$ cat config.mk
export PLATFORM = ihp-sg13g2
export DESIGN_NAME = div_result_corrector
export DESIGN_NICKNAME = d
export VERILOG_FILES = /design/src/rtl/div_result_corrector.sv
export SDC_FILE = /design/constraint.sdc
export NUM_CORES = 1
export LEC_CHECK = 0
export ABC_AREA = 1
export ABC_CLOCK_PERIOD_IN_PS = 1450
export BUFFER_PORTS_ARGS = -buffer_cell sg13g2_buf_2
export CELL_PAD_IN_SITES_DETAIL_PLACEMENT = 0
export CELL_PAD_IN_SITES_GLOBAL_PLACEMENT = 1
export CORE_AREA = 24 24 127 130
export DETAILED_ROUTE_END_ITERATION = 8
export DIE_AREA = 0 0 151 154
export PLACE_DENSITY_LB_ADDON = 0.05
export SYNTH_ARGS = -nofsm -noshare
export SYNTH_HDL_FRONTEND = slang
export SYNTH_SLANG_ARGS = --single-unit
$ cat constraint.sdc
create_clock -name clk -period 1.45 [get_ports clk]
set_input_delay 0.0725 -clock clk [delete_from_list [all_inputs] [get_ports clk]]
set_output_delay 0.0725 -clock clk [all_outputs]
set_load 0.01 [all_outputs]
$ cat src/rtl/div_result_corrector.sv
// div_result_corrector
// Post-correction stage for a non-restoring divider. A raw quotient and
// partial remainder are captured, the remainder is fixed up when negative
// (r + m) and divide-by-zero is flagged. Results are queued in a small FIFO
// towards the consumer.
// Optional feature: define DIV_RESULT_CORR_CNT_EN to add the 8-bit saturating
// corr_cnt output, which counts results that needed remainder correction.
module div_result_corrector #(
  parameter int WQ    = 4,
  parameter int WR    = 5,
  parameter int DEPTH = 2
) (
  input  logic          clk,
  input  logic          rst,
  input  logic          in_valid,
  output logic          in_ready,
  input  logic [WQ-1:0] in_q,
  input  logic [WR-1:0] in_r,
  input  logic [WR-1:0] in_m,
  output logic          out_valid,
  input  logic          out_ready,
  output logic [WQ-1:0] out_q,
  output logic [WR-1:0] out_r,
  output logic          out_fix,
  output logic          out_dz
`ifdef DIV_RESULT_CORR_CNT_EN
  ,
  output logic [7:0]    corr_cnt
`endif
);

  localparam int AW = $clog2(DEPTH);
  localparam int CW = $clog2(DEPTH + 1);
  localparam int EW = WQ + WR + 2;

  typedef enum logic [1:0] {
    IDLE,
    FIX,
    PUSH
  } state_t;

  state_t        state;

  logic [WQ-1:0] cap_q;
  logic [WR-1:0] cap_r;
  logic [WR-1:0] cap_m;

  logic [WQ-1:0] res_q;
  logic [WR-1:0] res_r;
  logic          res_fix;
  logic          res_dz;

  logic [EW-1:0] mem [DEPTH];
  logic [AW-1:0] wr_ptr;
  logic [AW-1:0] rd_ptr;
  logic [CW-1:0] count;

  logic          full;
  logic          accept;
  logic          push;
  logic          pop;
  logic [EW-1:0] head;

  // Handshake qualifiers; in_ready only in IDLE with room left, never in reset
  always_comb begin
    full      = (count == CW'(DEPTH));
    in_ready  = !rst && (state == IDLE) && !full;
    accept    = in_valid && in_ready;
    push      = !rst && (state == PUSH);
    out_valid = !rst && (count != '0);
    pop       = out_valid && out_ready;
  end

  // Present the FIFO head, forced to zero when the FIFO is empty or in reset
  always_comb begin
    head = out_valid ? mem[rd_ptr] : '0;
    {out_q, out_r, out_fix, out_dz} = head;
  end

  // Control FSM: capture in IDLE, correct in FIX, hand over to the FIFO in PUSH
  always_ff @(posedge clk) begin
    if (rst) begin
      state   <= IDLE;
      cap_q   <= '0;
      cap_r   <= '0;
      cap_m   <= '0;
      res_q   <= '0;
      res_r   <= '0;
      res_fix <= 1'b0;
      res_dz  <= 1'b0;
    end else begin
      case (state)
        IDLE: begin
          if (accept) begin
            cap_q <= in_q;
            cap_r <= in_r;
            cap_m <= in_m;
            state <= FIX;
          end
        end
        FIX: begin
          if (cap_m == '0) begin
            res_q   <= '1;
            res_r   <= cap_r;
            res_fix <= 1'b0;
            res_dz  <= 1'b1;
          end else if (cap_r[WR-1]) begin
            res_q   <= cap_q;
            res_r   <= cap_r + cap_m;
            res_fix <= 1'b1;
            res_dz  <= 1'b0;
          end else begin
            res_q   <= cap_q;
            res_r   <= cap_r;
            res_fix <= 1'b0;
            res_dz  <= 1'b0;
          end
          state <= PUSH;
        end
        PUSH: begin
          state <= IDLE;
        end
        default: begin
          state <= IDLE;
        end
      endcase
    end
  end

  // FIFO storage; contents need no reset because the head is masked when empty
  always_ff @(posedge clk) begin
    if (push) begin
      mem[wr_ptr] <= {res_q, res_r, res_fix, res_dz};
    end
  end

  // FIFO pointers and occupancy; pointers wrap naturally as DEPTH is a power of two
  always_ff @(posedge clk) begin
    if (rst) begin
      wr_ptr <= '0;
      rd_ptr <= '0;
      count  <= '0;
    end else begin
      if (push) begin
        wr_ptr <= wr_ptr + AW'(1);
      end
      if (pop) begin
        rd_ptr <= rd_ptr + AW'(1);
      end
      case ({push, pop})
        2'b10:   count <= count + CW'(1);
        2'b01:   count <= count - CW'(1);
        default: count <= count;
      endcase
    end
  end

`ifdef DIV_RESULT_CORR_CNT_EN
  // Saturating count of corrected results written into the FIFO
  always_ff @(posedge clk) begin
    if (rst) begin
      corr_cnt <= 8'h00;
    end else if (push && res_fix && (corr_cnt != 8'hFF)) begin
      corr_cnt <= corr_cnt + 8'd1;
    end
  end
`endif

endmodule

# Word-level counts from Yosys, hierarchy flattened
# Memory sizes are Yosys's and may differ from the RTL's. A register that Yosys moved wholly into a read port is not among the register bits.
# Index checks and enable logic that the tools add are counted.
# totals
regBits	31
latch_bits	0
ramBits	22
mem_bits_ro	0
inputBits	18
output_inout_bits	13
wordCells	50
n_memories	1
# op_classes
addsub	5
multipliers	0
div_mod_pow	0
order_cmp	0
eq_ne	6
shifts	0
muxes	14
bitwise	0
n_reduce_logical	13
# mem_list
name	words	word_bits	read_ports	rd_ports_with_merged_regs	write_ports	line_no	source
mem	2	11	1	1	1	53	logic [EW-1:0] mem [DEPTH];
# ops
op	n
$mux W11	1
$mux W5	2
$pmux W2 S2	2
$mux W1	7
$eq A2 B2 Y1 const B	3
$logic_and A1 B1 Y1	6
$add A5 B5 Y5	1
$logic_not A5 Y1	1
$eq A2 B1 Y1 const B	2
$mux W4	1
$reduce_bool A2 Y1	2
$add A1 B1 Y1 const B	2
$add A2 B1 Y2 const B	1
$logic_not A1 Y1	2
$logic_not A2 Y1	1
$mux W2	1
$ne A2 B2 Y1 const B	1
$reduce_and A2 Y1	1
$sub A2 B1 Y2 const B	1

# Logic depth before layout (Yosys ltp)
# Gate-level depths: netlist of the first run.
# depth
depth_word	6
ltp_mapped	10
mapped_depth_nobuf	10

# Worst setup path after synthesis of the first run
# Ideal clock, no wire load.
# synth_path
path_kind	reg2reg
from	reg cap_m[0]
to	reg res_r[4]
setup_ns	0.126
t_arrival_ns	0.767
t_required_ns	1.324
slack_ns	0.557
path_stages_with_launch	11
n_path_buf	0
synth_period_minus_slack_ns	0.893
cell_sequence	dfrbpq_1 nand2_2 o21ai_1 nand2_1 nand2_1 nand2_1 nand2_1 nand2_1 nand2_1 nand2_1 a21oi_1
# synth_between
elab_chain_cells	3
elab_cells_between_ends	4
classes_between	1 x add/sub; 2 x mux; 1 x reduce/logical
# synth_rtl
item	line_no	source
start, declared	46	logic [WR-1:0] cap_m;
start signal, assigned	97	cap_m <= in_m;
$add A5 B5 Y5	109	res_r <= cap_r + cap_m;
$mux W5	107	end else if (cap_r[WR-1]) begin
$mux W5 *	102	if (cap_m == '0) begin
end signal, assigned	104	res_r <= cap_r;
end signal, assigned	109	
end signal, assigned	114	res_r <= cap_r;
end, declared	49	logic [WR-1:0] res_r;
# Every way passes the cells marked *; elsewhere a longest branch is shown, timed or not.
# A chain may end at the register's enable or synchronous reset.

# Worst setup path in the final report of the first run
# layout_path
from	in rst
to	out out_r[2]
# layout_between
elab_chain_cells	3
# layout_rtl
item	line_no	source
start, declared	14	input logic rst,
$logic_not A1 Y1	70	out_valid = !rst && (count != '0);
$logic_and A1 B1 Y1	70	
$mux W11	76	head = out_valid ? mem[rd_ptr] : '0;
end, declared	23	output logic [WR-1:0] out_r,
# No other way between the ends.

==> flow_summary.ini, run 1 <==
[timing]
hold_viol = 0
setup_viol = 0
fin_crit_sh_pct = 84.7
timing.final.crit_period_ps = 1230
drv_slew = 0
rsz0062_at_grt = no
finClkSkew_ps = 5.29
max_freq_mhz = 814
setup_tns_ps = 0
tightestPinTransition_ps = 221
maxSlewHeadroom_pct = 91.2
drv_fanout = 0

[worst_setup_path]
worstPathArrival_ps = 1160
endpoint_kind = output port
required_ps = 1380
critical_path_class = in -> out
start_kind = input pin
reg2reg_slack_ps = 330
crit_fanout = 8

[logic_synthesis]
syn_inst = 290
synth_area_mm2 = 0.00461
synth.most_common_cell = dfrbpq_1
yosys-top-cells-count = 54 x dfrbpq_1, 53 x a21oi_1, 47 x nand2_1
synth_flop_cell = dfrbpq_1
synthTopCellsByArea = dfrbpq_1 57%, a21oi_1 10%, o21ai_1 7.5%, nand2_1 7.4%, inv_1 3.4%
synth_top_area_share_pct = 57.3
avgSynthCellArea_um2 = 15.9
yosysWarnings = 1
synth_seq_cells = 54
synth_cell_types = 24
yosysTopAreaCell = dfrbpq_1
yosysSeqAreaShare_pct = 57.3

[pwr]
p_int_mw = 2.50
power.leakage_nw = 324
pwr-share-clk_pct = 18.3
p_seq_share_pct = 74.2
comb_power_share_pct = 7.5
cellPowerDensity_mw_per_mm2 = 544
power.switching_mw = 0.488
switching_share_pct = 16.4
ir_drop_uv = 5280

[placement]
gp_congestion = 0.475
dp_hpwl_mm = 5.52
port_buffers = 30

[floorplanning]
rows = 27
io_pins = 31
chipWidth_um = 151
tap_cells = 0
die_area_mm2 = 0.0233
core_area_mm2 = 0.0105
initial_utilization_pct = 44.0
die_h_um = 154

[hold_path]
hold_class = in -> reg

[global_route]
grtUsageTotal_pct = 4.41
grt_pass1_wl_mm = 11.5
overflow = 0
grt_pass1_vias = 2075
antenna_found_initial = 0
grt_max_degree = 9

[run]
drv_cap = 0

[final_layout]
area_growth_pct = 18.9
final_core_util_pct = 52.3
multi_input_area_mm2 = 0.00164
finalNetCount = 415
drive_above_1_share_pct = 12.1
regArea_mm2 = 0.00265
num-fill-cells = 643
antennaDiodeCount = 0

[routing]
vias_per_cell = 4.98
wl_metal4_um = 20
wire_per_inst_um = 17.7
wl_metal2_mm = 3.72
drt-initial-drc-count = 99
antenna_left = 0
routed_wl_mm = 7.02
drc = 0
wl_metal3_mm = 3.28
via_count = 1978
first_pass_iters = 4

[status]
status = completed

[clocking]
clock_path_buffers = 2
clk_pin_slew_worst_paths_ps = 50
root_buffer = buf_4
cts_resized = 0
cts_htree_levels = 3
cts_tree = done
cts_sinks = 54
insertion_delay_ps = 240
numCtsBuffers = 9
path summary, 6_finish.rpt:
kind          endpoint  depth (start not counted)      start
max           out_r[2]                          8        rst
max reg2reg   cap_r[1]                          7   count[0]
min           cap_r[2]                          3    in_r[2]
min reg2reg  mem[0][2]                          2  mem[0][2]
registers in the layout (all words and copies together), names as in the netlist, named ones only:
name,count
res_dz,1
res_q,4
mem,22
res_fix,1
cap_q,4
cap_r,5
rd_ptr,1
wr_ptr,1
res_r,5
state,2
cap_m,5
count,2
kinds of logic after synthesis:
logic type,after synthesis,share of synthesized area (%)
xor+xnor,4,1.26
compound gates,94,18.8
simple gates,90,15.5
flops,54,57.3
buf+inv,47,7.00
other cells,1,0.157
cells in the final DEF, fill, tap and decap left out:
master | synthesis | layout
o21ai_1 | 38 | 38
nand2_2 | 2 | 2
nor2_1 | 15 | 15
dfrbpq_1 | 54 | 54
inv_1 | 29 | 31
buf_2 | 4 | 31
nand2_1 | 47 | 47
tiehi | 1 | 54
nand3_1 | 2 | 2
inv_4 | 1 | 1
xor2_1 | 3 | 3
a21o_1 | 1 | 1
nor2_2 | 3 | 3
a221oi_1 | 2 | 2
and2_1 | 1 | 1
nor3_1 | 4 | 4
buf_1 | 9 | 26
nor2b_1 | 3 | 3
inv_2 | 2 | 2
buf_4 | 1 | 9
xnor2_1 | 1 | 1
nand2b_1 | 13 | 13
dlygate4sd3_1 | 0 | 1
a21oi_1 | 53 | 53
final cells by class:
type                    instances  area share, %
flip-flops and latches         54           48.2
multi-input cells             188           29.9
repair buffers                 58           8.86
tie cells                      54           7.14
inverters                      32           3.34
clock buffers                   9           2.38
clock inverters                 2          0.198
layer usage:
metal	part of all wire (%)	up-vias	track usage [%]
Metal2	53	824	10.6
Metal1	-	1146	-
Metal5	0	-	0
Metal3	47	8	7.32
Metal4	0.29	0	0
power groups by stage:
stage                     logic, mW  clock network [mW]  registers (mW)
after global routing          0.259               0.624            2.22
after global placement        0.217                   0            2.25
after detailed placement      0.220                   0            2.25
after floorplan               0.167                   0            2.23
after CTS                     0.222               0.567            2.22
final                         0.223               0.548            2.22
worst max-delay path, stage by stage:
cell	delay (ps)
dlygate4sd3_1	360
buf_2	110
inv_4	50
o21ai_1	80
buf_1	130
buf_1	160
a21oi_1	90
buf_2	100
per-stage QoR:
stage / hold slack [ps] / std cells / setup slack (ps) / instance area (um2) / total power [mW]
global placement: 266 / 385 / 376 / 5330 / 2.46
CTS: 7.95 / 396 / 238 / 5470 / 3.01
finish: 32.9 / 397 / 221 / 5490 / 2.99
detailed placement: 265 / 385 / 335 / 5330 / 2.47
floorplan: 198 / 343 / 557 / 5000 / 2.40
global route: 11.4 / 397 / 92.1 / 5490 / 3.11
timing repair:
action | 4_1_cts | 5_1_grt
hold buffers | 0 | 1
setup buffers | 0 | 0
endpoints found under the hold margin | 0 | 1
Power figures use the tool's default switching activity.
==> run 2: changes to the inputs <==
Settings changed: ABC_CLOCK_PERIOD_IN_PS 1450 to 1170.
Clock period 1.45 ns to 1.17 ns, I/O delays scaled along.
==> run 2 against run 1 <==
Die area did not move. Largest power group unchanged. Non-clock buffer count increased by 3. Global-route usage grew 0.091 points. Clock-buffer cell count unchanged. Design area is 0.63% higher. Register-to-register slack got worse by 200 ps. Via count down 0.15%. Critical path depth is 1 lower. Power grew 24%. Clock power up 24%. First-iteration DRC count is 49% lower. Largest cell class unchanged.
==> flow_summary.ini, run 2 (synthesis gave the netlist of run 1 again) <==
[hold_path]
holdCritStartpoint = in_r[3]
hold_class = in -> reg
hold-path-cell-count = 3
min_to = cap_r[3]

[final_layout]
final_area_mm2 = 0.00552
drive_above_1_share_pct = 13.0
num-fill-cells = 589
area_growth_pct = 19.7
top_register = mem
finalNetCount = 418
largest_reg_flops = 22
antennaDiodeCount = 0
layout_common_cells = 54 x dfrbpq_1, 54 x tiehi, 53 x a21oi_1

[routing]
drc = 0
wl_metal3_mm = 3.43
vias_per_cell = 4.94
first_pass_iters = 4
antenna_left = 0
wl_metal4_um = 65
wl_metal2_mm = 3.63
wire_per_inst_um = 17.8
drt-initial-drc-count = 50
via_count = 1975
routed_wl_mm = 7.12

[worst_setup_path]
worstPathArrival_ps = 1160
crit_fanout = 8
endpoint_kind = flip-flop
slowest_stage = dfrbpq_1
required_ps = 1290
reg2reg_slack_ps = 130
r2r_end = cap_r[2]
start_kind = flip-flop
crit_chain = inv_1 -> a21oi_1 -> and2_1 -> nand2_1 -> buf_1 -> buf_1 -> a21oi_1
slowest_delay_ps = 190
ff2ff_path_depth = 7
r2r-start = count[0]
critical_path_class = reg -> reg

[timing]
holdWs_ps = 17.1
drv_slew = 0
finClkSkew_ps = 5.93
timing.final.crit_period_ps = 1040
fin_crit_sh_pct = 89.1
max_freq_mhz = 959
rsz0062_at_grt = no
drv_fanout = 0
setup_viol = 0
hold_viol = 0
tightestPinTransition_ps = 172
maxSlewHeadroom_pct = 93.1
setup_tns_ps = 0

[placement]
gp_congestion = 0.467
dp_hpwl_mm = 5.62
post_dp_cell_area_mm2 = 0.00533
port_buffers = 30

[pwr]
power.leakage_nw = 334
switching_share_pct = 16.3
comb_power_share_pct = 7.5
ir_drop_uv = 3800
p_int_mw = 3.10
cellPowerDensity_mw_per_mm2 = 671
power.switching_mw = 0.604
p_seq_share_pct = 74.2
total_power_mw = 3.70
pwr-share-clk_pct = 18.3

[floorplanning]
initial_utilization_pct = 44.0
tap_cells = 0
io_pins = 31
die_h_um = 154
die_area_mm2 = 0.0233
core_area_mm2 = 0.0105
rows = 27
chipWidth_um = 151

[global_route]
grtUsageTotal_pct = 4.50
overflow = 0
antenna_found_initial = 0
grt_pass1_vias = 2078
grt_max_degree = 9
grt_pass1_wl_mm = 11.6

[clocking]
numCtsBuffers = 9
insertion_delay_ps = 240
cts_tree = done
clk_pin_slew_worst_paths_ps = 50
cts_sinks = 54
clock_path_buffers = 2
cts_htree_levels = 3
root_buffer = buf_4

[status]
status = completed

[run]
drv_cap = 0
==> run 2: cell types whose count changed in the layout (fill, tap and decap cells not counted), sizes merged <==
cell	delta
buf	+3
==> run 2: repair_timing <==
item,CTS,global route
gates cloned,0,0
pin swaps,0,1
hold endpoints to repair,0,1
endpoints found under the setup margin,8,10
setup buffers,0,3
gates resized for setup,1,3
hold buffers,0,1
==> run 2: worst max-delay path by stage <==
stage | slack [ps] | cells past startpoint | endpoint | start
after global placement | 110 | 7 | cap_r[0] | count[0]
after global routing | 10 | 5 | out_r[2] | count[1]
after floorplan | 280 | 10 | res_r[4] | cap_m[0]
after CTS | 20 | 5 | out_r[2] | count[1]
after detailed placement | 130 | 7 | cap_r[0] | count[0]
final | 130 | 7 | cap_r[2] | count[0]
==> run 2: metrics by stage <==
step           worst slack [ps]  util (%)  instances
3_3_place_gp                114      50.8        385
3_5_place_dp                129      50.8        385
2_1_floorplan               277         -        343
4_1_cts                    17.9      52.2        396
5_1_grt                    10.8      52.7        400
6_report                    127      52.7        400
==> run 2: worst max-delay path: cells and delay by family (launching register included) <==
kind                   cells  cell delay [ps]
AND/OR/NAND/NOR            2              230
flip-flops                 1              190
AO/OA/AOI/OAI              2              150
buffers and inverters      3              340
==> run 2: metal layers <==
| layer | vias up | track usage [%] | part of all wire [%] |
|---|---|---|---|
| Metal1 | 1150 | - | - |
| Metal2 | 814 | 10.3 | 51 |
| Metal3 | 11 | 7.94 | 48 |
| Metal4 | 0 | 0 | 0.91 |
| Metal5 | - | 0 | 0 |
==> run 2: power groups by stage <==
stage          Combinational [mW]  Clock (mW)  Sequential [mW]
2_1_floorplan               0.206           0             2.77
3_3_place_gp                0.272           0             2.78
3_5_place_dp                0.275           0             2.79
4_1_cts                     0.276       0.715             2.75
5_1_grt                     0.325       0.784             2.76
6_report                    0.279       0.677             2.75
==> run 2: cell type report <==
class                           count  area [um2]  area share, %
Clock buffer                        9         131           2.37
Timing Repair Buffer               61         521           9.43
Inverter                           32         183           3.32
Multi-Input combinational cell    188        1640           29.7
Tie cell                           54         392           7.10
Clock inverter                      2        10.9          0.197
Sequential cell                    54        2650           47.9
==> run 3: changes to the inputs <==
Settings changed: PLACE_DENSITY from default to 0.82, PLACE_DENSITY_LB_ADDON 0.05 to default, RECOVER_POWER from default to 50, REMOVE_ABC_BUFFERS from default to 1.
==> run 3 against run 2 <==
Clock skew fell by 3.7 ps. Non-clock buffer count fell by 1. Critical path depth rose by 1. Clock power barely moved. Register-to-register slack got worse by 20 ps. Highest routed layer is now Metal5. Worst setup slack got worse by 25 ps. Combinational power barely moved.
==> flow_summary.ini, run 3 (synthesis gave the netlist of run 1 again) <==
[floorplanning]
io_pins = 31
core_area_mm2 = 0.0105
initial_utilization_pct = 44.0
die_area_mm2 = 0.0233
tap_cells = 0
die_h_um = 154
chipWidth_um = 151
rows = 27

[worst_setup_path]
worst-path-buf-inv = 2
ff2ff_path_depth = 8
crit_top_cell = o21ai_1
critical_path_class = reg -> reg
slowest_stage = dfrbpq_1
start_kind = flip-flop
required_ps = 1280
startpoint = count[1]
worstPathArrival_ps = 1180
reg2reg_slack_ps = 100
crit_chain = o21ai_1 -> buf_1 -> inv_1 -> nand2_1 -> nand2_1 -> o21ai_1 -> o21ai_1 -> a21oi_1
crit_fanout = 4
slowest_delay_ps = 210
endpoint_kind = flip-flop
r2r-start = count[1]
path_delay_family = compound AO/OA/AOI/OAI gates
r2r_end = count[1]

[placement]
dp_hpwl_mm = 5.50
post_dp_cell_area_mm2 = 0.00532
gp_congestion = 0.460
port_buffers = 30

[timing]
tightestPinTransition_ps = 160
max_freq_mhz = 937
hold_viol = 0
drv_fanout = 0
setup_tns_ps = 0
rsz0062_at_grt = no
maxSlewHeadroom_pct = 93.6
fin_crit_sh_pct = 91.2
setup_viol = 0
drv_slew = 0
finClkSkew_ps = 2.18
timing.final.crit_period_ps = 1070

[hold_path]
hold-path-cell-count = 3
holdCritStartpoint = in_m[2]
min_to = cap_m[2]
hold_class = in -> reg

[global_route]
grtUsageTotal_pct = 4.36
grt_busiest_layer = Metal2
grtUsagemetal3_pct = 6.99
grt_use_metal4_pct = 0
grt_pass1_wl_mm = 11.4
grt_pass1_vias = 2023
grt_max_degree = 9
overflow = 0
grt_use_metal2_pct = 10.8
antenna_found_initial = 0

[final_layout]
layout_common_cells = 54 x dfrbpq_1, 54 x tiehi, 53 x a21oi_1
largest_reg_flops = 22
area_growth_pct = 19.6
top_register = mem
antennaDiodeCount = 0
finalNetCount = 417
drive_above_1_share_pct = 11.5
final_area_mm2 = 0.00552

[status]
status = completed

[clocking]
insertion_delay_ps = 230
cts_sinks = 54
cts_htree_levels = 3
cts_tree = done
clock_path_buffers = 2
clk_pin_slew_worst_paths_ps = 50
numCtsBuffers = 9
root_buffer = buf_4

[routing]
drc = 0
wire_per_inst_um = 17.6
drt-initial-drc-count = 63
antenna_left = 0
via_count = 1982
routed_wl_mm = 7.02
vias_per_cell = 4.97
first_pass_iters = 4

[pwr]
ir_drop_uv = 4860
power.leakage_nw = 328
cellPowerDensity_mw_per_mm2 = 671

[run]
drv_cap = 0
[run 3: worst reg2reg max path: stages, from the launching register on]
cell and delay, ps:
dfrbpq_1 210, o21ai_1 160, buf_1 110, inv_1 50, nand2_1 70, nand2_1 90
o21ai_1 140, o21ai_1 80, a21oi_1 60
[run 3: timing repair]
action	in CTS	in global routing
gates resized for setup	1	3
setup buffers	1	1
pin swaps	1	1
hold buffers	0	3
endpoints found under the hold margin	0	3
setup endpoints to repair	8	12
[run 3: report_power, final]
part / internal (mW) / switching [mW] / total, mW
logic: 0.117 / 0.162 / 0.279
clock network: 0.289 / 0.386 / 0.676
registers: 2.69 / 0.0542 / 2.75
[run 3: metal layers]
layer | routed length, um | vias to the layer above
Metal5 | 2 | -
Metal4 | 30 | 2
Metal3 | 3070 | 14
Metal2 | 3910 | 817
Metal1 | - | 1149
[run 3: worst max path at each step]
stage | endpoint | slack [ps] | cells after the start
2_1_floorplan | cap_m[0] | -30 | 6
3_3_place_gp | cap_q[1] | 160 | 7
3_5_place_dp | cap_q[0] | 120 | 7
4_1_cts | out_q[1] | 30 | 5
5_1_grt | out_q[1] | 2 | 5
6_report | count[1] | 100 | 8
[run 3: cell type report]
cell class / count / area, um2
sequential: 54 / 2650
timing repair buffer: 60 / 524
multi-input combinational: 188 / 1630
inverter: 32 / 181
fill: 617 / 4960
clock inverter: 2 / 10.9
clock buffer: 9 / 131
tie: 54 / 392
[run 3: per-stage QoR]
step / setup WS (ps) / util, % / hold WS [ps] / std cells / total power [mW]
after floorplan: -30.9 / - / 111 / 328 / 2.96
after global placement: 158 / 50.8 / 264 / 383 / 3.05
after detailed placement: 120 / 50.8 / 266 / 383 / 3.06
after CTS: 32.2 / 52.2 / 12.9 / 395 / 3.72
after global routing: 2.33 / 52.6 / 3.00 / 399 / 3.85
final: 102 / 52.6 / 23.7 / 399 / 3.70
